The PDK used here is IHP SG13G2 with a modified .lib file: the timing, capacitance and power values were changed, while the .lef, .gds and wire RC files are unchanged. All results below are for the modified .lib, and differ from what the original PDK gives.

[config.mk]
export PLATFORM = ihp-sg13g2
export DESIGN_NAME = line_pixel_writer_flat
export DESIGN_NICKNAME = d
export VERILOG_FILES = /design/src/rtl/line_pixel_writer_if.sv /design/src/rtl/line_pixel_writer.sv /design/src/flat_wrapper.sv
export SDC_FILE = /design/constraint.sdc
export NUM_CORES = 1
export LEC_CHECK = 0
export BUFFER_PORTS_ARGS = -buffer_cell sg13g2_buf_4
export CAP_MARGIN = 20
export CORE_MARGIN = 24
export CORE_UTILIZATION = 54
export CTS_CLUSTER_DIAMETER = 50
export DETAILED_ROUTE_END_ITERATION = 8
export LIB_FILES = /design/modified/sg13g2_stdcell_typ_1p20V_25C.lib
export PLACE_DENSITY = 0.74
export SLEW_MARGIN = 20
export SYNTH_ARGS = -nofsm -noshare
export SYNTH_HDL_FRONTEND = slang
export SYNTH_SLANG_ARGS = --single-unit
[constraint.sdc]
create_clock -name pclk -period 1.7 [get_ports pclk]
set_input_delay 0.255 -clock pclk [delete_from_list [all_inputs] [get_ports pclk]]
set_output_delay 0.255 -clock pclk [all_outputs]
set_load 0.1 [all_outputs]
[src/rtl/line_pixel_writer_if.sv]
// -----------------------------------------------------------------------------
// line_pixel_writer_if
// Bundles the pixel-strobe side, the framebuffer write side and the status
// outputs of line_pixel_writer.
//   slave  : view used by line_pixel_writer (consumes pix_*/fb_ack, drives the rest)
//   master : view used by the pixel source / framebuffer model
// Signals:
//   pix_wr, pix_x[9:0], pix_y[9:0], pix_color[11:0]  pixel strobe from line drawer
//   fb_req, fb_addr[18:0], fb_data[11:0], fb_ack     framebuffer write handshake
//   full, idle, overflow, clip_cnt[15:0]             status
// -----------------------------------------------------------------------------
interface line_pixel_writer_if;
  logic        pix_wr;
  logic [9:0]  pix_x;
  logic [9:0]  pix_y;
  logic [11:0] pix_color;
  logic        fb_req;
  logic [18:0] fb_addr;
  logic [11:0] fb_data;
  logic        fb_ack;
  logic        full;
  logic        idle;
  logic        overflow;
  logic [15:0] clip_cnt;

  modport slave (
    input  pix_wr, pix_x, pix_y, pix_color, fb_ack,
    output fb_req, fb_addr, fb_data, full, idle, overflow, clip_cnt
  );

  modport master (
    output pix_wr, pix_x, pix_y, pix_color, fb_ack,
    input  fb_req, fb_addr, fb_data, full, idle, overflow, clip_cnt
  );
endinterface

[src/rtl/line_pixel_writer.sv]
// -----------------------------------------------------------------------------
// line_pixel_writer
// Takes pixel strobes from a line drawer, clips them against the visible
// area, converts (x,y) to a linear framebuffer address, buffers them in a
// DEPTH-entry FIFO and issues them as framebuffer write requests, one per
// cycle while the framebuffer keeps acknowledging.
// Ports:
//   pclk   : clock, all state on rising edge
//   rst_n  : asynchronous active-low reset
//   bus    : line_pixel_writer_if.slave (pixel strobe, fb handshake, status)
// -----------------------------------------------------------------------------
module line_pixel_writer #(
  parameter int DEPTH = 16,
  parameter int H_RES = 640,
  parameter int V_RES = 480
) (
  input  logic              pclk,
  input  logic              rst_n,
  line_pixel_writer_if.slave bus
);

  localparam int              AW      = $clog2(DEPTH);
  localparam int              CW      = AW + 1;
  localparam logic [CW-1:0]   DEPTH_C = CW'(DEPTH);
  localparam logic [CW-1:0]   CNT_0   = {CW{1'b0}};
  localparam logic [10:0]     H_LIM   = 11'(H_RES);
  localparam logic [10:0]     V_LIM   = 11'(V_RES);
  localparam logic [18:0]     H_MUL   = 19'(H_RES);

  typedef enum logic {
    ST_EMPTY = 1'b0,
    ST_REQ   = 1'b1
  } state_e;

  // FIFO storage: address and colour kept side by side per entry
  logic [18:0]   addr_mem [DEPTH];
  logic [11:0]   data_mem [DEPTH];

  logic [AW-1:0] wr_ptr_q, wr_ptr_d;
  logic [AW-1:0] rd_ptr_q, rd_ptr_d;
  logic [CW-1:0] count_q,  count_d;

  state_e        state_q;
  logic          fb_req_q;
  logic [18:0]   fb_addr_q;
  logic [11:0]   fb_data_q;
  logic          overflow_q;
  logic [15:0]   clip_cnt_q;

  logic          in_range_s;
  logic          push_s;
  logic          drop_full_s;
  logic          clip_s;
  logic          pop_s;
  logic [18:0]   pix_addr_s;

  // Strobe classification, address computation and pop decision
  always_comb begin
    in_range_s  = ({1'b0, bus.pix_x} < H_LIM) && ({1'b0, bus.pix_y} < V_LIM);
    pix_addr_s  = ({9'd0, bus.pix_y} * H_MUL) + {9'd0, bus.pix_x};
    clip_s      = bus.pix_wr && !in_range_s;
    // A full FIFO refuses the strobe even when a pop frees a slot this cycle.
    push_s      = bus.pix_wr && in_range_s && (count_q != DEPTH_C);
    drop_full_s = bus.pix_wr && in_range_s && (count_q == DEPTH_C);
    if (count_q != CNT_0) begin
      if (state_q == ST_EMPTY) begin
        pop_s = 1'b1;
      end else begin
        pop_s = bus.fb_ack;
      end
    end else begin
      pop_s = 1'b0;
    end
  end

  // Next-state for pointers and occupancy
  always_comb begin
    wr_ptr_d = wr_ptr_q;
    rd_ptr_d = rd_ptr_q;
    count_d  = count_q;
    if (push_s) begin
      wr_ptr_d = wr_ptr_q + 1'b1;
    end else begin
      wr_ptr_d = wr_ptr_q;
    end
    if (pop_s) begin
      rd_ptr_d = rd_ptr_q + 1'b1;
    end else begin
      rd_ptr_d = rd_ptr_q;
    end
    case ({push_s, pop_s})
      2'b10:   count_d = count_q + 1'b1;
      2'b01:   count_d = count_q - 1'b1;
      default: count_d = count_q;
    endcase
  end

  // FIFO entry write; contents need no reset since pointers gate visibility
  always_ff @(posedge pclk) begin
    if (push_s) begin
      addr_mem[wr_ptr_q] <= pix_addr_s;
      data_mem[wr_ptr_q] <= bus.pix_color;
    end
  end

  // Pointer and occupancy registers
  always_ff @(posedge pclk or negedge rst_n) begin
    if (!rst_n) begin
      wr_ptr_q <= {AW{1'b0}};
      rd_ptr_q <= {AW{1'b0}};
      count_q  <= CNT_0;
    end else begin
      wr_ptr_q <= wr_ptr_d;
      rd_ptr_q <= rd_ptr_d;
      count_q  <= count_d;
    end
  end

  // Output stage FSM with registered request, address and colour
  always_ff @(posedge pclk or negedge rst_n) begin
    if (!rst_n) begin
      state_q   <= ST_EMPTY;
      fb_req_q  <= 1'b0;
      fb_addr_q <= 19'd0;
      fb_data_q <= 12'd0;
    end else begin
      case (state_q)
        ST_EMPTY: begin
          if (pop_s) begin
            state_q   <= ST_REQ;
            fb_req_q  <= 1'b1;
            fb_addr_q <= addr_mem[rd_ptr_q];
            fb_data_q <= data_mem[rd_ptr_q];
          end
        end
        ST_REQ: begin
          if (bus.fb_ack) begin
            if (pop_s) begin
              fb_addr_q <= addr_mem[rd_ptr_q];
              fb_data_q <= data_mem[rd_ptr_q];
            end else begin
              state_q  <= ST_EMPTY;
              fb_req_q <= 1'b0;
            end
          end
        end
        default: begin
          state_q  <= ST_EMPTY;
          fb_req_q <= 1'b0;
        end
      endcase
    end
  end

  // Sticky overflow flag and saturating clip counter
  always_ff @(posedge pclk or negedge rst_n) begin
    if (!rst_n) begin
      overflow_q <= 1'b0;
      clip_cnt_q <= 16'd0;
    end else begin
      if (drop_full_s) begin
        overflow_q <= 1'b1;
      end
      if (clip_s && (clip_cnt_q != 16'hFFFF)) begin
        clip_cnt_q <= clip_cnt_q + 16'd1;
      end
    end
  end

  assign bus.fb_req   = fb_req_q;
  assign bus.fb_addr  = fb_addr_q;
  assign bus.fb_data  = fb_data_q;
  assign bus.full     = (count_q == DEPTH_C);
  assign bus.idle     = (count_q == CNT_0) && (state_q == ST_EMPTY);
  assign bus.overflow = overflow_q;
  assign bus.clip_cnt = clip_cnt_q;

endmodule

[src/flat_wrapper.sv]
// flat-port wrapper written by rule: the top's interface ports become plain ports
module line_pixel_writer_flat 
#(
  parameter int DEPTH = 16,
  parameter int H_RES = 640,
  parameter int V_RES = 480
)
  (pclk, rst_n, bus_pix_wr, bus_pix_x, bus_pix_y, bus_pix_color, bus_fb_ack, bus_fb_req, bus_fb_addr, bus_fb_data, bus_full, bus_idle, bus_overflow, bus_clip_cnt);
  line_pixel_writer_if bus_i ();
  input  logic pclk;
  input  logic rst_n;
  input wire logic [$bits(bus_i.pix_wr)-1:0] bus_pix_wr;
  input wire logic [$bits(bus_i.pix_x)-1:0] bus_pix_x;
  input wire logic [$bits(bus_i.pix_y)-1:0] bus_pix_y;
  input wire logic [$bits(bus_i.pix_color)-1:0] bus_pix_color;
  input wire logic [$bits(bus_i.fb_ack)-1:0] bus_fb_ack;
  output wire logic [$bits(bus_i.fb_req)-1:0] bus_fb_req;
  output wire logic [$bits(bus_i.fb_addr)-1:0] bus_fb_addr;
  output wire logic [$bits(bus_i.fb_data)-1:0] bus_fb_data;
  output wire logic [$bits(bus_i.full)-1:0] bus_full;
  output wire logic [$bits(bus_i.idle)-1:0] bus_idle;
  output wire logic [$bits(bus_i.overflow)-1:0] bus_overflow;
  output wire logic [$bits(bus_i.clip_cnt)-1:0] bus_clip_cnt;
  assign bus_i.pix_wr = bus_pix_wr;
  assign bus_i.pix_x = bus_pix_x;
  assign bus_i.pix_y = bus_pix_y;
  assign bus_i.pix_color = bus_pix_color;
  assign bus_i.fb_ack = bus_fb_ack;
  assign bus_fb_req = bus_i.fb_req;
  assign bus_fb_addr = bus_i.fb_addr;
  assign bus_fb_data = bus_i.fb_data;
  assign bus_full = bus_i.full;
  assign bus_idle = bus_i.idle;
  assign bus_overflow = bus_i.overflow;
  assign bus_clip_cnt = bus_i.clip_cnt;
  line_pixel_writer #(.DEPTH(DEPTH), .H_RES(H_RES), .V_RES(V_RES)) u_core (.pclk(pclk), .rst_n(rst_n), .bus(bus_i));
endmodule
[ihp-sg13g2_excerpts/config.mk]
# Some lines of ihp-sg13g2/config.mk
# The design's config.mk overrides what is set with ?=.
export DONT_USE_CELLS += \
sg13g2_lgcp_1 \
sg13g2_sighold \
sg13g2_slgcp_1 \
sg13g2_dfrbp_2
export MIN_ROUTING_LAYER    ?= Metal2
export MAX_ROUTING_LAYER    ?= Metal5
[ihp-sg13g2_excerpts/tech.lef]
# Some lines of ihp-sg13g2/lef/sg13g2_tech.lef
LAYER Metal1
  TYPE ROUTING ;
  DIRECTION HORIZONTAL ;
  PITCH 0.42 ;
  WIDTH 0.16 ;
END Metal1
LAYER Metal2
  TYPE ROUTING ;
  DIRECTION VERTICAL ;
  PITCH 0.48 ;
  WIDTH 0.20 ;
END Metal2
LAYER Metal3
  TYPE ROUTING ;
  DIRECTION HORIZONTAL ;
  PITCH 0.42 ;
  WIDTH 0.20 ;
END Metal3
LAYER Metal4
  TYPE ROUTING ;
  DIRECTION VERTICAL ;
  PITCH 0.48 ;
  WIDTH 0.20 ;
END Metal4
LAYER Metal5
  TYPE ROUTING ;
  DIRECTION HORIZONTAL ;
  PITCH 0.42 ;
  WIDTH 0.20 ;
END Metal5
# Some lines of ihp-sg13g2/lef/sg13g2_stdcell.lef
SITE CoreSite
  CLASS CORE ;
  SIZE 0.48 BY 3.78 ;
END CoreSite
[ihp-sg13g2_excerpts/setRC.tcl]
# Some lines of ihp-sg13g2/setRC.tcl
# Resistance in kohm and capacitance in pF, per um of wire. Final timing uses extracted values instead.
set_layer_rc -layer Metal2 -resistance 2.53519E-03 -capacitance 1.69121E-04
set_layer_rc -layer Metal3 -resistance 1.54329E-03 -capacitance 1.82832E-04
set_layer_rc -layer Metal4 -resistance 6.31424E-04 -capacitance 1.66454E-04
set_layer_rc -layer Metal5 -resistance 6.84051E-04 -capacitance 8.57431E-05
set_wire_rc -signal -resistance 2.07259E-03 -capacitance 1.73072E-04
set_wire_rc -clock -resistance 2.48603E-03 -capacitance 1.44812E-04
[ihp-sg13g2_excerpts/modified/cells.lib]
/* Modified .lib (not the original IHP SG13G2 values) */
/* An excerpt, not the whole library; the values are the modified ones that the flow read. Cells:
   for some kinds of gate, the type with the most instances after synthesis (run 1). Some cells of
   the worst setup path after layout (run 1) are included. Delay tables are given for some arcs of
   that path, cut to the rows and columns near its slews and loads. The other tables are samples,
   cut to their first index points. Everything else is left out. */
/* /design/modified/sg13g2_stdcell_typ_1p20V_25C.lib (modified) */
library (sg13g2_stdcell_typ_1p20V_25C) {
  delay_model : table_lookup;
  capacitive_load_unit (1,pf);
  leakage_power_unit : "1pW";
  time_unit : "1ns";
  voltage_unit : "1V";
  input_threshold_pct_fall : 50;
  input_threshold_pct_rise : 50;
  nom_voltage : 1.2;
  output_threshold_pct_fall : 50;
  output_threshold_pct_rise : 50;
  slew_lower_threshold_pct_fall : 20;
  slew_lower_threshold_pct_rise : 20;
  slew_upper_threshold_pct_fall : 80;
  slew_upper_threshold_pct_rise : 80;
  power_lut_template (POWER_7x7ds1) {
    variable_1 : input_transition_time;
    variable_2 : total_output_net_capacitance;
  }
  lu_table_template (TIMING_DELAY_7x7ds1) {
    variable_1 : input_net_transition;
    variable_2 : total_output_net_capacitance;
  }
  power_lut_template (passive_POWER_7x1ds1) {
    variable_1 : input_transition_time;
  }
  cell (sg13g2_a21oi_1) {
    area : 9.072;
    cell_leakage_power : 129.359;
    pin (Y) {
      direction : "output";
      function : "!((A1*A2)+B1)";
      max_capacitance : 0.3;
      timing () {
        related_pin : "A1";
        timing_sense : negative_unate;
        timing_type : combinational;
        cell_rise (TIMING_DELAY_7x7ds1) {
          index_1 ("0.0186, 0.0966, 0.174");
          index_2 ("0.001, 0.0234");
          values ( \
            "0.0394046, 0.150111", \
            "0.0610242, 0.177376", \
            "0.0728587, 0.2003" \
          );
        }
      }
    }
    pin (A1) {
      direction : "input";
      capacitance : 0.00268239;
      rise_capacitance : 0.00265747;
      fall_capacitance : 0.00270731;
    }
    pin (A2) {
      direction : "input";
      capacitance : 0.00271405;
      rise_capacitance : 0.00275528;
      fall_capacitance : 0.00267281;
    }
    pin (B1) {
      direction : "input";
      capacitance : 0.00256168;
      rise_capacitance : 0.00262443;
      fall_capacitance : 0.00249893;
    }
  }
  cell (sg13g2_and2_1) {
    area : 9.072;
    cell_leakage_power : 119.721;
    pin (X) {
      direction : "output";
      function : "(A*B)";
      max_capacitance : 0.3;
      timing () {
        related_pin : "A";
        timing_sense : positive_unate;
        timing_type : combinational;
        cell_rise (TIMING_DELAY_7x7ds1) {
          index_1 ("0.0186, 0.0966, 0.174");
          index_2 ("0.001, 0.0234");
          values ( \
            "0.0636456, 0.129679", \
            "0.0945477, 0.161515", \
            "0.114827, 0.182587" \
          );
        }
      }
    }
    pin (A) {
      direction : "input";
      capacitance : 0.00333075;
      rise_capacitance : 0.00333312;
      fall_capacitance : 0.00332837;
    }
    pin (B) {
      direction : "input";
      capacitance : 0.00332232;
      rise_capacitance : 0.00339224;
      fall_capacitance : 0.00325239;
    }
  }
  cell (sg13g2_buf_1) {
    area : 7.2576;
    cell_leakage_power : 99.2853;
    pin (X) {
      direction : "output";
      function : "A";
      max_capacitance : 0.3;
    }
    pin (A) {
      direction : "input";
      capacitance : 0.00233129;
      rise_capacitance : 0.00236151;
      fall_capacitance : 0.00230107;
    }
  }
  cell (sg13g2_buf_4) {
    area : 14.5152;
    pin (X) {
      direction : "output";
      function : "A";
      max_capacitance : 1.2;
      timing () {
        related_pin : "A";
        timing_sense : positive_unate;
        timing_type : combinational;
        cell_fall (TIMING_DELAY_7x7ds1) {
          index_1 ("0.0186, 0.0966");
          index_2 ("0.001, 0.0936, 0.156");
          values ( \
            "0.0449601, 0.0911851, 0.116682", \
            "0.0718885, 0.11884, 0.14445" \
          );
        }
      }
    }
    pin (A) {
      direction : "input";
      capacitance : 0.00381321;
      rise_capacitance : 0.00397498;
      fall_capacitance : 0.00365146;
    }
  }
  cell (sg13g2_dfrbpq_1) {
    area : 48.9888;
    cell_leakage_power : 617.724;
    pin (Q) {
      direction : "output";
      function : "IQ";
      max_capacitance : 0.3;
      timing () {
        related_pin : "CLK";
        timing_sense : non_unate;
        timing_type : rising_edge;
        cell_rise (TIMING_DELAY_7x7ds1) {
          index_1 ("0.0186, 0.0966");
          index_2 ("0.001, 0.0234");
          values ( \
            "0.0984766, 0.13958", \
            "0.122146, 0.163612" \
          );
        }
      }
    }
    pin (CLK) {
      direction : "input";
      capacitance : 0.00240962;
      rise_capacitance : 0.00258333;
      fall_capacitance : 0.00220696;
      internal_power () {
        rise_power (passive_POWER_7x1ds1) {
          index_1 ("0.0186, 0.0966");
          values ( \
            "0.0108259, 0.0104473" \
          );
        }
      }
    }
    pin (D) {
      direction : "input";
      capacitance : 0.00123507;
      rise_capacitance : 0.00122629;
      fall_capacitance : 0.00124386;
    }
    pin (RESET_B) {
      direction : "input";
      capacitance : 0.00442539;
      rise_capacitance : 0.00443403;
      fall_capacitance : 0.00441819;
    }
    ff (IQ,IQN) {
      clear : "RESET_B'";
      clocked_on : "CLK";
      next_state : "D";
    }
  }
  cell (sg13g2_inv_1) {
    area : 5.4432;
    cell_leakage_power : 49.1425;
    pin (Y) {
      direction : "output";
      function : "!(A)";
      max_capacitance : 0.3;
      timing () {
        related_pin : "A";
        timing_sense : negative_unate;
        timing_type : combinational;
        cell_rise (TIMING_DELAY_7x7ds1) {
          index_1 ("0.0186, 0.0966, 0.174");
          index_2 ("0.001, 0.0234, 0.039");
          values ( \
            "0.0191252, 0.0789541, 0.119167", \
            "0.0370451, 0.118462, 0.160278", \
            "0.0459971, 0.149758, 0.19645" \
          );
        }
      }
    }
    pin (A) {
      direction : "input";
      capacitance : 0.00372769;
      rise_capacitance : 0.00379496;
      fall_capacitance : 0.00366042;
    }
  }
  cell (sg13g2_mux2_1) {
    area : 18.144;
    cell_leakage_power : 379.362;
    pin (X) {
      direction : "output";
      function : "(!S*A0)+(S*A1)";
      max_capacitance : 0.3;
      timing () {
        related_pin : "A0";
        timing_sense : positive_unate;
        timing_type : combinational;
        cell_rise (TIMING_DELAY_7x7ds1) {
          index_1 ("0.0186, 0.0966");
          index_2 ("0.001, 0.0234");
          values ( \
            "0.0528785, 0.100146", \
            "0.0766482, 0.124138" \
          );
        }
      }
      internal_power () {
        related_pin : "S";
        rise_power (POWER_7x7ds1) {
          index_1 ("0.0186, 0.0966");
          index_2 ("0.001, 0.0234, 0.039");
          values ( \
            "0.0106198, 0.0110651, 0.0110973", \
            "0.010513, 0.0109357, 0.011004" \
          );
        }
      }
    }
    pin (A0) {
      direction : "input";
      capacitance : 0.00316983;
      rise_capacitance : 0.00321823;
      fall_capacitance : 0.00312141;
    }
    pin (A1) {
      direction : "input";
      capacitance : 0.00328846;
      rise_capacitance : 0.00333667;
      fall_capacitance : 0.00324024;
    }
    pin (S) {
      direction : "input";
      capacitance : 0.00575735;
      rise_capacitance : 0.00581011;
      fall_capacitance : 0.00570459;
    }
  }
  cell (sg13g2_nand2_1) {
    area : 7.2576;
    cell_leakage_power : 70.6837;
    pin (Y) {
      direction : "output";
      function : "!(A*B)";
      max_capacitance : 0.3;
    }
    pin (A) {
      direction : "input";
      capacitance : 0.00331882;
      rise_capacitance : 0.00336679;
      fall_capacitance : 0.00327085;
    }
    pin (B) {
      direction : "input";
      capacitance : 0.00342484;
      rise_capacitance : 0.00356043;
      fall_capacitance : 0.00328923;
    }
  }
  cell (sg13g2_nand3b_1) {
    area : 12.7008;
    pin (Y) {
      direction : "output";
      function : "!(!A_N*B*C)";
      max_capacitance : 0.3;
      timing () {
        related_pin : "B";
        timing_sense : negative_unate;
        timing_type : combinational;
        cell_fall (TIMING_DELAY_7x7ds1) {
          index_1 ("0.0186, 0.0966");
          index_2 ("0.0234, 0.039, 0.0648");
          values ( \
            "0.150088, 0.222881, 0.343056", \
            "0.176232, 0.249387, 0.36986" \
          );
        }
      }
    }
    pin (A_N) {
      direction : "input";
      capacitance : 0.00255594;
      rise_capacitance : 0.0025904;
      fall_capacitance : 0.00252148;
    }
    pin (B) {
      direction : "input";
      capacitance : 0.00341905;
      rise_capacitance : 0.00354061;
      fall_capacitance : 0.00329749;
    }
    pin (C) {
      direction : "input";
      capacitance : 0.00343832;
      rise_capacitance : 0.00357782;
      fall_capacitance : 0.00329881;
    }
  }
  cell (sg13g2_nor2_1) {
    area : 7.2576;
    cell_leakage_power : 118.581;
    pin (Y) {
      direction : "output";
      function : "!(A+B)";
      max_capacitance : 0.3;
      timing () {
        related_pin : "B";
        timing_sense : negative_unate;
        timing_type : combinational;
        cell_rise (TIMING_DELAY_7x7ds1) {
          index_1 ("0.0186, 0.0966, 0.174");
          index_2 ("0.001, 0.0234, 0.039");
          values ( \
            "0.030836, 0.146059, 0.22444", \
            "0.0507369, 0.176774, 0.255241", \
            "0.0614866, 0.205711, 0.285298" \
          );
        }
      }
    }
    pin (A) {
      direction : "input";
      capacitance : 0.00319271;
      rise_capacitance : 0.00316279;
      fall_capacitance : 0.00322264;
    }
    pin (B) {
      direction : "input";
      capacitance : 0.00306501;
      rise_capacitance : 0.00314241;
      fall_capacitance : 0.00298761;
    }
  }
  cell (sg13g2_o21ai_1) {
    area : 9.072;
    cell_leakage_power : 154.501;
    pin (Y) {
      direction : "output";
      function : "!((A1+A2)*B1)";
      max_capacitance : 0.3;
      timing () {
        related_pin : "A1";
        timing_sense : negative_unate;
        timing_type : combinational;
        cell_rise (TIMING_DELAY_7x7ds1) {
          index_1 ("0.0186, 0.0966");
          index_2 ("0.001, 0.0234");
          values ( \
            "0.035426, 0.118522", \
            "0.0505346, 0.135697" \
          );
        }
      }
      internal_power () {
        related_pin : "B1";
        rise_power (POWER_7x7ds1) {
          index_1 ("0.0186, 0.0966");
          index_2 ("0.001, 0.0234, 0.039");
          values ( \
            "0.00184697, 0.00240706, 0.00239875", \
            "0.00167971, 0.00214965, 0.00219215" \
          );
        }
      }
    }
    pin (A1) {
      direction : "input";
      capacitance : 0.00370871;
      rise_capacitance : 0.0038106;
      fall_capacitance : 0.00360681;
    }
    pin (A2) {
      direction : "input";
      capacitance : 0.00367466;
      rise_capacitance : 0.00388029;
      fall_capacitance : 0.00346903;
    }
    pin (B1) {
      direction : "input";
      capacitance : 0.00353059;
      rise_capacitance : 0.00362958;
      fall_capacitance : 0.0034316;
    }
  }
  cell (sg13g2_or2_1) {
    area : 9.072;
    cell_leakage_power : 162.002;
    pin (X) {
      direction : "output";
      function : "(A+B)";
      max_capacitance : 0.3;
      timing () {
        related_pin : "B";
        timing_sense : positive_unate;
        timing_type : combinational;
        cell_fall (TIMING_DELAY_7x7ds1) {
          index_1 ("0.174, 0.3294");
          index_2 ("0.001, 0.0234");
          values ( \
            "0.119548, 0.176633", \
            "0.147655, 0.207307" \
          );
        }
      }
    }
    pin (A) {
      direction : "input";
      capacitance : 0.00264156;
      rise_capacitance : 0.00263145;
      fall_capacitance : 0.00265166;
    }
    pin (B) {
      direction : "input";
      capacitance : 0.00245792;
      rise_capacitance : 0.00251339;
      fall_capacitance : 0.00240244;
    }
  }
  cell (sg13g2_tiehi) {
    area : 7.2576;
    cell_leakage_power : 88.2605;
    pin (L_HI) {
      direction : "output";
      function : "1";
    }
  }
  cell (sg13g2_xnor2_1) {
    area : 14.5152;
    cell_leakage_power : 163.604;
    pin (Y) {
      direction : "output";
      function : "!(A^B)";
      max_capacitance : 0.3;
      timing () {
        related_pin : "A";
        timing_sense : non_unate;
        timing_type : combinational;
        cell_rise (TIMING_DELAY_7x7ds1) {
          index_1 ("0.0186, 0.0966");
          index_2 ("0.001, 0.0234, 0.039");
          values ( \
            "0.0391652, 0.134219, 0.19897", \
            "0.0589952, 0.15738, 0.222393" \
          );
        }
      }
    }
    pin (A) {
      direction : "input";
      capacitance : 0.00730833;
      rise_capacitance : 0.00735147;
      fall_capacitance : 0.00726518;
    }
    pin (B) {
      direction : "input";
      capacitance : 0.0066148;
      rise_capacitance : 0.00664249;
      fall_capacitance : 0.00658711;
    }
  }
}
Results with the modified .lib:
==> Cells and area after synthesis (run 1), for the excerpt's cell types <==
{ "synth_cells_by_type": {"columns": ["lib_cell", "count", "area_um2"], "rows": [
  ["dfrbpq_1", 559, 27384.7],
  ["mux2_1", 336, 6096.4],
  ["nand2_1", 227, 1647.5],
  ["o21ai_1", 213, 1932.3],
  ["buf_1", 109, 791.1],
  ["xnor2_1", 39, 566.1],
  ["buf_4", 24, 348.4],
  ["nor2_1", 24, 174.2],
  ["inv_1", 14, 76.2],
  ["a21oi_1", 12, 108.9],
  ["and2_1", 9, 81.6],
  ["or2_1", 4, 36.3],
  ["nand3b_1", 3, 38.1],
  ["tiehi", 1, 7.3],
  ["types not in the excerpt (26)", 358, 8258.9],
  ["total", 1932, 47547.9]
]} }

==> Worst setup path after layout (run 1), arc by arc <==
Loads are pin plus wire capacitance. Wire resistance can move a delay away from a plain table lookup.
{ "layout_path_start": {"path_kind": "input port to flip-flop", "port_arrival_ns": 0.2550} }
{ "layout_path_arcs": {"columns": ["lib_cell", "pins", "edge_in_out", "input_wire_delay_ns", "input_transition_ns", "load_pF", "cell_delay_ns", "out_arrival_ns"], "rows": [
  ["buf_4", "A->X", "fall->fall", 0.0001, 0.0002, 0.0346, 0.0551, 0.3102],
  ["o21ai_1", "A1->Y", "fall->rise", 0.0004, 0.0283, 0.0126, 0.0804, 0.3909],
  ["nand3b_1", "B->Y", "rise->fall", 0.0003, 0.0816, 0.0262, 0.1835, 0.5747],
  ["or2_1", "B->X", "fall->fall", 0.0011, 0.1828, 0.0127, 0.1508, 0.7266],
  ["nor2_1", "B->Y", "fall->rise", 0.0001, 0.0497, 0.0310, 0.1958, 0.9226],
  ["nand3_1", "C->Y", "rise->fall", 0.0008, 0.2307, 0.0255, 0.2179, 1.1413],
  ["buf_1", "A->X", "fall->fall", 0.0002, 0.1845, 0.0231, 0.1184, 1.2600],
  ["nand2b_1", "A_N->Y", "fall->fall", 0.0003, 0.0578, 0.0434, 0.2005, 1.4608],
  ["buf_1", "A->X", "fall->fall", 0.0008, 0.2038, 0.0372, 0.1439, 1.6055],
  ["nand2_1", "B->Y", "fall->rise", 0.0007, 0.0877, 0.0063, 0.0529, 1.6591],
  ["o21ai_1", "B1->Y", "rise->fall", 0.0001, 0.0391, 0.0042, 0.0266, 1.6858]
]} }
{ "layout_capture": {"arrival_ns": 1.6858, "required_time_ns": 1.8533, "slack_ns": 0.1674} }

Results with the modified .lib:
==> results of run 1 <==
## power groups by stage
stage          Clock (mW)  Combinational, mW  Sequential [mW]
6_report             14.4               12.9             25.4
2_1_floorplan           0               10.0             25.5
4_1_cts              14.4               12.9             25.4
3_5_place_dp            0               12.8             25.5
5_1_grt              14.9               13.6             25.7
3_3_place_gp            0               12.6             25.3
## critical path, stage by stage
cell and delay, ps:
buf_4 60, o21ai_1 80, nand3b_1 180, or2_1 150, nor2_1 200, nand3_1 220
buf_1 120, nand2b_1 200, buf_1 140, nand2_1 50, o21ai_1 30
## per-layer routing
| metal | vias up | track usage, % | wire (um) |
|---|---|---|---|
| Metal1 | 8526 | - | - |
| Metal2 | 7640 | 22.9 | 45800 |
| Metal3 | 223 | 14.7 | 36900 |
| Metal4 | 0 | 0.0179 | 1180 |
| Metal5 | - | 0 | 0 |
## registers in the layout, indices dropped and copies added (netlist names)
signal	flops
u_core.bus.fb_data	12
u_core.bus.fb_addr	19
u_core.bus.fb_req	1
u_core.bus.overflow	1
u_core.rd_ptr_q	4
u_core.addr_mem	304
u_core.count_q	5
u_core.state_q	1
u_core.wr_ptr_q	4
u_core.bus.clip_cnt	16
u_core.data_mem	192
## through the flow
| step | util, % | cells | cell area (um2) | hold slack, ps | setup TNS (ps) |
|---|---|---|---|---|---|
| after floorplan | - | 2427 | 51100 | 163 | 0 |
| after global routing | 67.2 | 2719 | 58000 | 111 | 0 |
| after CTS | 67.2 | 2719 | 58000 | 92.9 | 0 |
| after global placement | 60.7 | 2564 | 52400 | 168 | -911 |
| final | 67.2 | 2719 | 58000 | 157 | 0 |
| after detailed placement | 60.7 | 2564 | 52400 | 171 | -4110 |
## cells by family (layout without fill, tap and decap cells)
| kind of cell | count (synthesis) | count (layout) | share of synthesized area (%) |
|---|---|---|---|
| AO/OA/AOI/OAI | 245 | 245 | 4.83 |
| buffers and inverters | 244 | 536 | 5.00 |
| flip-flops | 559 | 559 | 57.6 |
| XOR/XNOR | 51 | 51 | 1.56 |
| multiplexers | 491 | 491 | 25.2 |
| AND/OR/NAND/NOR | 341 | 341 | 5.77 |
| other | 1 | 496 | 0.0153 |
## synthesized netlist by cell type
library cell  instances
a21o_1                8
a21oi_1              12
a21oi_2               2
a221oi_1              4
a22oi_1               6
and2_1                9
and2_2                2
and3_1                2
and3_2                1
and4_1                5
buf_1               109
buf_16                3
buf_2                80
buf_4                24
buf_8                12
dfrbpq_1            559
inv_1                14
inv_2                 2
mux2_1              336
mux4_1              155
nand2_1             227
nand2_2               1
nand2b_1              8
nand3_1              25
nand3b_1              3
nand4_1               7
nor2_1               24
nor2_2                1
nor2b_1              11
nor2b_2               1
nor3_1                5
nor3_2                2
nor4_1                1
nor4_2                1
o21ai_1             213
or2_1                 4
or3_1                 1
tiehi                 1
xnor2_1              39
xor2_1               12
## path summary, 6_finish.rpt
path | start | endpoint | slack (ps) | cells past startpoint
worst min register to register | u_core.addr_mem[5][13]$_DFFE_PP_ | u_core.addr_mem[5][13]$_DFFE_PP_ | 170 | 2
worst min-delay path | bus_pix_x[6] | u_core.addr_mem[0][6]$_DFFE_PP_ | 160 | 2
worst max-delay path | bus_pix_x[8] | u_core.addr_mem[7][16]$_DFFE_PP_ | 170 | 11
max in group asynchronous | rst_n | u_core.bus.fb_addr[16]$_DFFE_PN0P_ | 1130 | 3
worst max register to register | u_core.count_q[0]$_DFFE_PN0P_ | u_core.addr_mem[7][16]$_DFFE_PP_ | 260 | 10
min in group asynchronous | rst_n | u_core.bus.fb_data[10]$_DFFE_PN0P_ | 170 | 1
## layout make-up
class / count / area, um2
fill: 3682 / 28300
sequential: 559 / 27400
multi-input combinational: 1128 / 17800
clock buffer: 145 / 5560
tie: 496 / 3600
timing repair buffer: 365 / 3520
inverter: 16 / 90.7
clock inverter: 10 / 72.6
==> key figures, run 1 <==
Logic synthesis
  • Synth top area share: between 50% and 60%
  • Cells after Synth: about 1900
  • Synth cell types: 40
  • Top cells by area, synth: dfrbpq_1 (58%), mux2_1 (13%), mux4_1 (12%)
  • Sequential area share after synthesis: roughly 58%
  • Synth area leader: dfrbpq_1
  • Synth Cell Area: 47500 um2
  • Synthesis-stage register bit count: 559
  • YS warnings: 1
  • Syn avg cell area: 24.6 um2

Floorplan
  • Tap Cells: 0
  • I/O pins: between 80 and 90
  • Row count: a little under 80
  • Initial core utilization: 55.1%
  • Die H: ~340 um
  • Core ar.: ~86000 um2
  • Die Area: 119000 um2
  • Die width: between 300 and 400 um

Layout
  • Nets: roughly 2700
  • Share of layout cells above drive strength 1: between 10% and 20%
  • Most frequent cells in the layout: dfrbpq_1 (559), tiehi (496), mux2_1 (336)
  • Most common cell after layout, fill and taps aside: dfrbpq_1
  • N_diodes: 0
  • Area Overhead vs Synth: 22.0%

Power
  • Logic pwr share: around a quarter
  • Leak: 3130 nW
  • Cell internal pwr: 41.5 mW
  • PwrDens: 908 nW/um2
  • Sequential fraction of design power: 48.2%
  • Clock network power share: between 20% and 30%
  • Switch Pwr: 11.2 mW
  • Maximum vdd ir drop: 31.5 mV
  • Final Power: 52.7 mW
  • Switching share of total power: a little over a fifth

STA
  • Slew Limit Fails: 0
  • Worst slew pin tran: approximately 400 ps
  • Fmax: 653 MHz
  • Worst rel slew slack: 83.9%
  • Crit path time final: 1530 ps
  • Unrepaired setup endpoints after global routing: no
  • Fin Clk Skew: 6.60 ps
  • Final-report hold violation count: 0
  • Max-fanout violation count: 1
  • Final setup fails: 0
  • Final worst path period share: 90.2%
  • Worst setup margin: between 150 and 200 ps

Job
  • Max-Cap Viols: 0

Detailed routing
  • Vias/cell: between 6 and 7
  • Routed length per placed instance: 30.8 um
  • Drt drc: 0
  • Detailed Route Iter0 Violations: ~820
  • Vias: 16400
  • Post-route ant nets: 0
  • DRT Pass-1 Iters: 5
  • Routed Wire Length: about 84000 um

Place
  • Placer Congestion: 0.473
  • Place WS: -70.4 ps
  • PortBufs: 86
  • Detailed placement HPWL: 63500 um

Global route
  • All-Layer GR Usage: 9.19%
  • Vias in the first global route: approximately 17000
  • Initial antenna violation count: 0
  • First-pass GRT wire length: 129000 um
  • Gr ovfl total: 0
  • Largest net degree at the start of global routing: 17

Critical path
  • Worst path arrival time: 1690 ps
  • Critical Path RT: 1850 ps
  • CP startpoint kind: input port
  • Critical Path Fanout Max: 8
  • Worst setup EP type: register
  • Kind of critical path: input port to register

Clocking
  • CTS Hold Bufs: 0
  • Clock latency on the worst-skew pair: 230 ps
  • Clock Sinks: 559
  • Total number of H-tree levels: 4
  • TritonCTS clock tree: done
  • Post-CTS setup buffers: 0
  • CTS Root Cell: buf_16
  • Clock transition at path regs: 20 ps
  • CTS buffer count: 100
  • Max clock buf depth: 3
  • Gates resized, CTS repair: 0

Status
  • Violated checks: fanout limit
  • Status: complete, but fails checks

Worst hold path
  • Hold Crit Class: input port to register
Power figures use the tool's default switching activity.
==> run 2, diff against run 1 <==
- CORE_ASPECT_RATIO: unset -> 1.4
Results with the modified .lib:
==> run 2 against run 1 <==
- the flow still finishes with violations (fanout limit)
- clock skew up 8.1 ps
- global-route usage up 0.26 points
- utilization down 1.3 points
- maximum frequency up 8.2%
- critical path type unchanged
==> key figures, run 2 (synthesis results as in run 1) <==
Critical path
  • Critical Path RT: 1850 ps
  • CP startpoint kind: input port
  • R2R depth: 11
  • FF-to-FF setup slack: 410 ps
  • Reg2Reg Capture Point: u_core.addr_mem[7][14]$_DFFE_PP_
  • Kind of critical path: input port to register
  • CP Buf/Inv Count: 2
  • Critical Path Fanout Max: 7
  • Worst setup EP type: register
  • Worst path arrival time: 1560 ps
  • Critical path, cell by cell: buf_4, nor2b_2, nand4_1, and2_1, o21ai_1, nand3b_1, nand4_1, nand3_1, xnor2_1, buf_1, o21ai_1
  • Reg2reg start: u_core.count_q[0]$_DFFE_PN0P_
  • Critical path's top delay family: simple AND/OR/NAND/NOR gates
  • Slowest stage cell, crit path: xnor2_1
  • Crit-path max cell delay: 220 ps

Detailed routing
  • DRT Pass-1 Iters: 5
  • Post-route ant nets: 0
  • Vias/cell: between 6 and 7
  • Routed Wire Length: 86700 um
  • Detailed Route Iter0 Violations: 940
  • Drt drc: 0
  • Routed length per placed instance: 32.2 um
  • Vias: between 15000 and 20000

STA
  • Hold WS: ~150 ps
  • Max-fanout violation count: 1
  • Crit path time final: between 1000 and 1500 ps
  • Fmax: 706 MHz
  • Final worst path period share: 83.3%
  • Worst rel slew slack: 84.3%
  • Worst slew pin tran: slightly below 400 ps
  • Fin Clk Skew: 14.7 ps
  • Slew Limit Fails: 0
  • Unrepaired setup endpoints after global routing: no
  • Final-report hold violation count: 0
  • Setup_tns: 0 ps
  • Final setup fails: 0

Floorplan
  • Row count: 92
  • Die H: approximately 400 um
  • I/O pins: 87
  • Die width: 299 um
  • Die Area: 119000 um2
  • Tap Cells: 0
  • Initial core utilization: 54.6%
  • Core ar.: 87100 um2

Global route
  • GR peak layer: Metal2
  • Grt Metal2 use: 25.4%
  • Metal3 Resource Use GR: 13.5%
  • Gr ovfl total: 0
  • First-pass GRT wire length: between 100000 and 150000 um
  • Metal4 Resource Use GR: 0.103%
  • Vias in the first global route: 17400
  • All-Layer GR Usage: a little under a tenth
  • Largest net degree at the start of global routing: 17
  • Initial antenna violation count: 0

Worst hold path
  • Worst Hold Path Cells: 2
  • Hold Path Origin: bus_pix_color[8]
  • Worst hold endpoint: u_core.data_mem[12][8]$_DFFE_PP_
  • Hold Crit Class: input port to register

Clocking
  • CTS buffer count: 93
  • Post-CTS setup buffers: 0
  • Gates resized, CTS repair: 0
  • Total number of H-tree levels: 4
  • Clock transition at path regs: about 20 ps
  • TritonCTS clock tree: done
  • CTS Hold Bufs: 0
  • Clock latency on the worst-skew pair: 230 ps
  • CTS Root Cell: buf_16
  • Clock Sinks: 559
  • Max clock buf depth: 3

Place
  • PortBufs: 86
  • Placer Congestion: between 0.4 and 0.5
  • Dpl cells: approximately 2600
  • Placed Area: around 53000 um2
  • Detailed placement HPWL: between 60000 and 70000 um

Power
  • PwrDens: 882 nW/um2
  • Maximum vdd ir drop: 21.3 mV
  • Leak: ~3200 nW

Layout
  • Most common cell after layout, fill and taps aside: dfrbpq_1
  • N_diodes: 0
  • Max reg flops: between 300 and 400
  • Share of layout cells above drive strength 1: 12.2%
  • Fin area: 57400 um2
  • Nets: about 2700
  • Biggest register: u_core.addr_mem
  • Finished Layout Cells: 2695
  • Most frequent cells in the layout: dfrbpq_1 (559), tiehi (496), mux2_1 (336)
  • Area Overhead vs Synth: 20.7%

Status
  • Violated checks: fanout limit
  • Status: complete, but fails checks

Job
  • Max-Cap Viols: 0
## run 2: changes by cell type in the layout (fill, tap and decap cells not counted), sizes merged
cell  change
buf      -21
inv       -3
## run 2: where the power goes
group	switching, mW	internal [mW]
Sequential	1.83	23.6
Combinational	5.06	7.87
Clock	3.95	8.40
## run 2: final cells by class
class / instances / area [um2]
clock inverter: 7 / 58.1
fill: 3817 / 29700
timing repair buffer: 379 / 3920
multi-input combinational: 1128 / 17800
inverter: 16 / 90.7
sequential: 559 / 27400
tie: 496 / 3600
clock buffer: 110 / 4570
## run 2: how the worst max path moves through the flow
stage	startpoint	endpoint	slack (ps)	cells after the start
after global routing	bus_pix_y[3]	u_core.addr_mem[4][18]$_DFFE_PP_	220	11
after CTS	bus_pix_y[3]	u_core.addr_mem[4][18]$_DFFE_PP_	320	11
after detailed placement	bus_pix_x[8]	u_core.addr_mem[7][14]$_DFFE_PP_	60	13
after floorplan	u_core.bus.clip_cnt[0]$_DFFE_PN0P_	u_core.bus.clip_cnt[10]$_DFFE_PN0P_	320	11
after global placement	bus_pix_x[8]	u_core.addr_mem[7][14]$_DFFE_PP_	80	13
final	bus_pix_y[3]	u_core.addr_mem[4][18]$_DFFE_PP_	280	11
## run 2: metrics by stage
step / setup WS (ps) / util [%] / power [mW]
global placement: 80.8 / 60.6 / 38.0
detailed placement: 55.7 / 60.6 / 38.4
CTS: 321 / 65.9 / 50.8
global route: 224 / 65.9 / 52.2
finish: 284 / 65.9 / 50.7
floorplan: 317 / - / 35.6
## run 2: worst reg2reg max path, stage by stage (launching register included)
cell and delay [ps]:
dfrbpq_1 160, nor4_2 70, nand2_1 50, inv_1 40, nor2_1 60, buf_2 90
nand3_1 160, buf_2 110, nand2b_1 230, buf_2 160, nand2_1 50, o21ai_1 30
## run 2: layer usage
layer | part of all wire (%) | routed length, um | up-vias
Metal2 | 59 | 50800 | 7828
Metal1 | - | - | 8504
Metal4 | 2.0 | 1760 | 2
Metal5 | 0.054 | 47 | -
Metal3 | 39 | 34100 | 280
==> run 3, diff against run 2 <==
- clock period: 1.7 -> 1.5 ns (I/O delays scaled with it)
Results with the modified .lib:
==> run 3 against run 2 <==
- the flow still finishes with violations (fanout limit)
- sequential share of layout area fell by 1.2 points
- cell count grew 1.5%
- critical path depth is 1 higher
- utilization grew 1.7 points
- count of clock-buffer cells in the layout increased by 2
- clock skew fell by 5.6 ps
- critical path type unchanged
- critical endpoint is now u_core.addr_mem[8][18]$_DFFE_PP_
==> key figures, run 3 (synthesis results as in run 1) <==
Critical path
  • Worst setup EP type: register
  • Critical Path Fanout Max: 8
  • Kind of critical path: input port to register
  • CP Buf/Inv Count: 3
  • Slowest stage cell, crit path: xnor2_1
  • Crit-path max cell delay: about 190 ps
  • Critical path's top delay family: simple AND/OR/NAND/NOR gates
  • Critical Path RT: 1650 ps
  • Critical path, cell by cell: buf_4, buf_2, nor2b_1, nand3_1, and3_1, o21ai_1, nand3b_1, nand4_1, nand3_1, xnor2_1, buf_4, o21ai_1
  • Worst path arrival time: approximately 1500 ps
  • CP startpoint kind: input port

STA
  • Worst slew pin tran: between 300 and 400 ps
  • Final worst path period share: 89.7%
  • Fin Clk Skew: a little over 9 ps
  • Crit path time final: 1350 ps
  • Slew Limit Fails: 0
  • Final setup fails: 0
  • Fmax: approximately 740 MHz
  • Unrepaired setup endpoints after global routing: no
  • Max-fanout violation count: 1
  • Final-report hold violation count: 0
  • Worst rel slew slack: 87.0%
  • Setup_tns: 0 ps

Worst hold path
  • Hold Crit Class: input port to register

Floorplan
  • Tap Cells: 0
  • Row count: 92
  • Die width: 299 um
  • Die H: 399 um
  • Core ar.: 87100 um2
  • I/O pins: 87
  • Die Area: 119000 um2
  • Initial core utilization: between 50% and 60%

Detailed routing
  • Vias: 16700
  • DRT Pass-1 Iters: 5
  • Post-route ant nets: 0
  • Routed length per placed instance: approximately 32 um
  • Drt drc: 0
  • Routed Wire Length: 87200 um
  • Vias/cell: roughly 6
  • Detailed Route Iter0 Violations: 907

Place
  • Detailed placement HPWL: 66000 um
  • Placed Area: 54300 um2
  • PortBufs: between 80 and 90
  • Placer Congestion: roughly 0.51
  • Dpl cells: approximately 2600

Layout
  • Max reg flops: 304
  • Most frequent cells in the layout: dfrbpq_1 (559), tiehi (496), mux2_1 (336)
  • Nets: 2749
  • Fin area: 58900 um2
  • Biggest register: u_core.addr_mem
  • Share of layout cells above drive strength 1: 14.8%
  • N_diodes: 0
  • Most common cell after layout, fill and taps aside: dfrbpq_1
  • Finished Layout Cells: 2735
  • Area Overhead vs Synth: 23.9%
  • Fillcell total: between 3000 and 4000

Clocking
  • CTS buffer count: 93
  • Total number of H-tree levels: 4
  • CTS Hold Bufs: 0
  • Post-CTS setup buffers: 0
  • Clock transition at path regs: about 20 ps
  • Clock latency on the worst-skew pair: about 230 ps
  • TritonCTS clock tree: done
  • CTS Root Cell: buf_16
  • Clock Sinks: 559
  • Max clock buf depth: 3
  • Gates resized, CTS repair: 0

Status
  • Status: complete, but fails checks
  • Violated checks: fanout limit

Global route
  • Initial antenna violation count: 0
  • Largest net degree at the start of global routing: 17
  • All-Layer GR Usage: a little under a tenth
  • Vias in the first global route: 17500
  • First-pass GRT wire length: 133000 um
  • Gr ovfl total: 0

Power
  • PwrDens: roughly 980 nW/um2
  • Maximum vdd ir drop: 12.7 mV
  • Leak: 3150 nW

Job
  • Max-Cap Viols: 0
==> run 3: path summary, 6_finish.rpt <==
check,slack (ps),cells past startpoint,endpoint,startpoint
min in group asynchronous,150,1,u_core.bus.fb_data[0]$_DFFE_PN0P_,rst_n
hold / removal,130,2,u_core.addr_mem[0][3]$_DFFE_PP_,bus_pix_x[3]
max in group asynchronous,940,4,u_core.bus.clip_cnt[13]$_DFFE_PN0P_,rst_n
hold reg to reg,170,2,u_core.addr_mem[0][17]$_DFFE_PP_,u_core.addr_mem[0][17]$_DFFE_PP_
setup / recovery,150,12,u_core.addr_mem[8][18]$_DFFE_PP_,bus_pix_y[3]
setup reg to reg,280,13,u_core.addr_mem[0][10]$_DFFE_PP_,u_core.count_q[0]$_DFFE_PN0P_
==> run 3: per-stage QoR <==
stage	utilization [%]	hold slack [ps]	setup WS, ps	total power [mW]
2_1_floorplan	-	163	117	40.3
3_3_place_gp	62.3	168	-15.6	43.3
3_5_place_dp	62.3	171	-41.5	43.8
4_1_cts	67.6	69.9	192	57.9
5_1_grt	67.6	54.3	95.3	59.6
6_report	67.6	130	155	57.7
==> run 3: power by group <==
part,switching [mW],internal [mW]
Clock,4.43,9.57
Combinational,5.78,9.16
Sequential,2.07,26.7
==> run 3: area by class of cell <==
class                           instances  area (um2)  share of cell area [%]
Sequential cell                       559       27400                    46.5
Multi-Input combinational cell       1128       17800                    30.2
Timing Repair Buffer                  419        5420                    9.19
Clock buffer                          112        4600                    7.81
Tie cell                              496        3600                    6.11
Inverter                               16        90.7                   0.154
Clock inverter                          5        47.2                  0.0801
==> run 3: per-layer routing <==
layer	vias to the layer above	GRT usage (%)	part of all wire [%]	wire, um
Metal1	8600	-	-	-
Metal2	7824	25.8	58	50900
Metal3	291	13.5	39	34400
Metal4	0	0.128	2.2	1930
Metal5	-	0	0	0
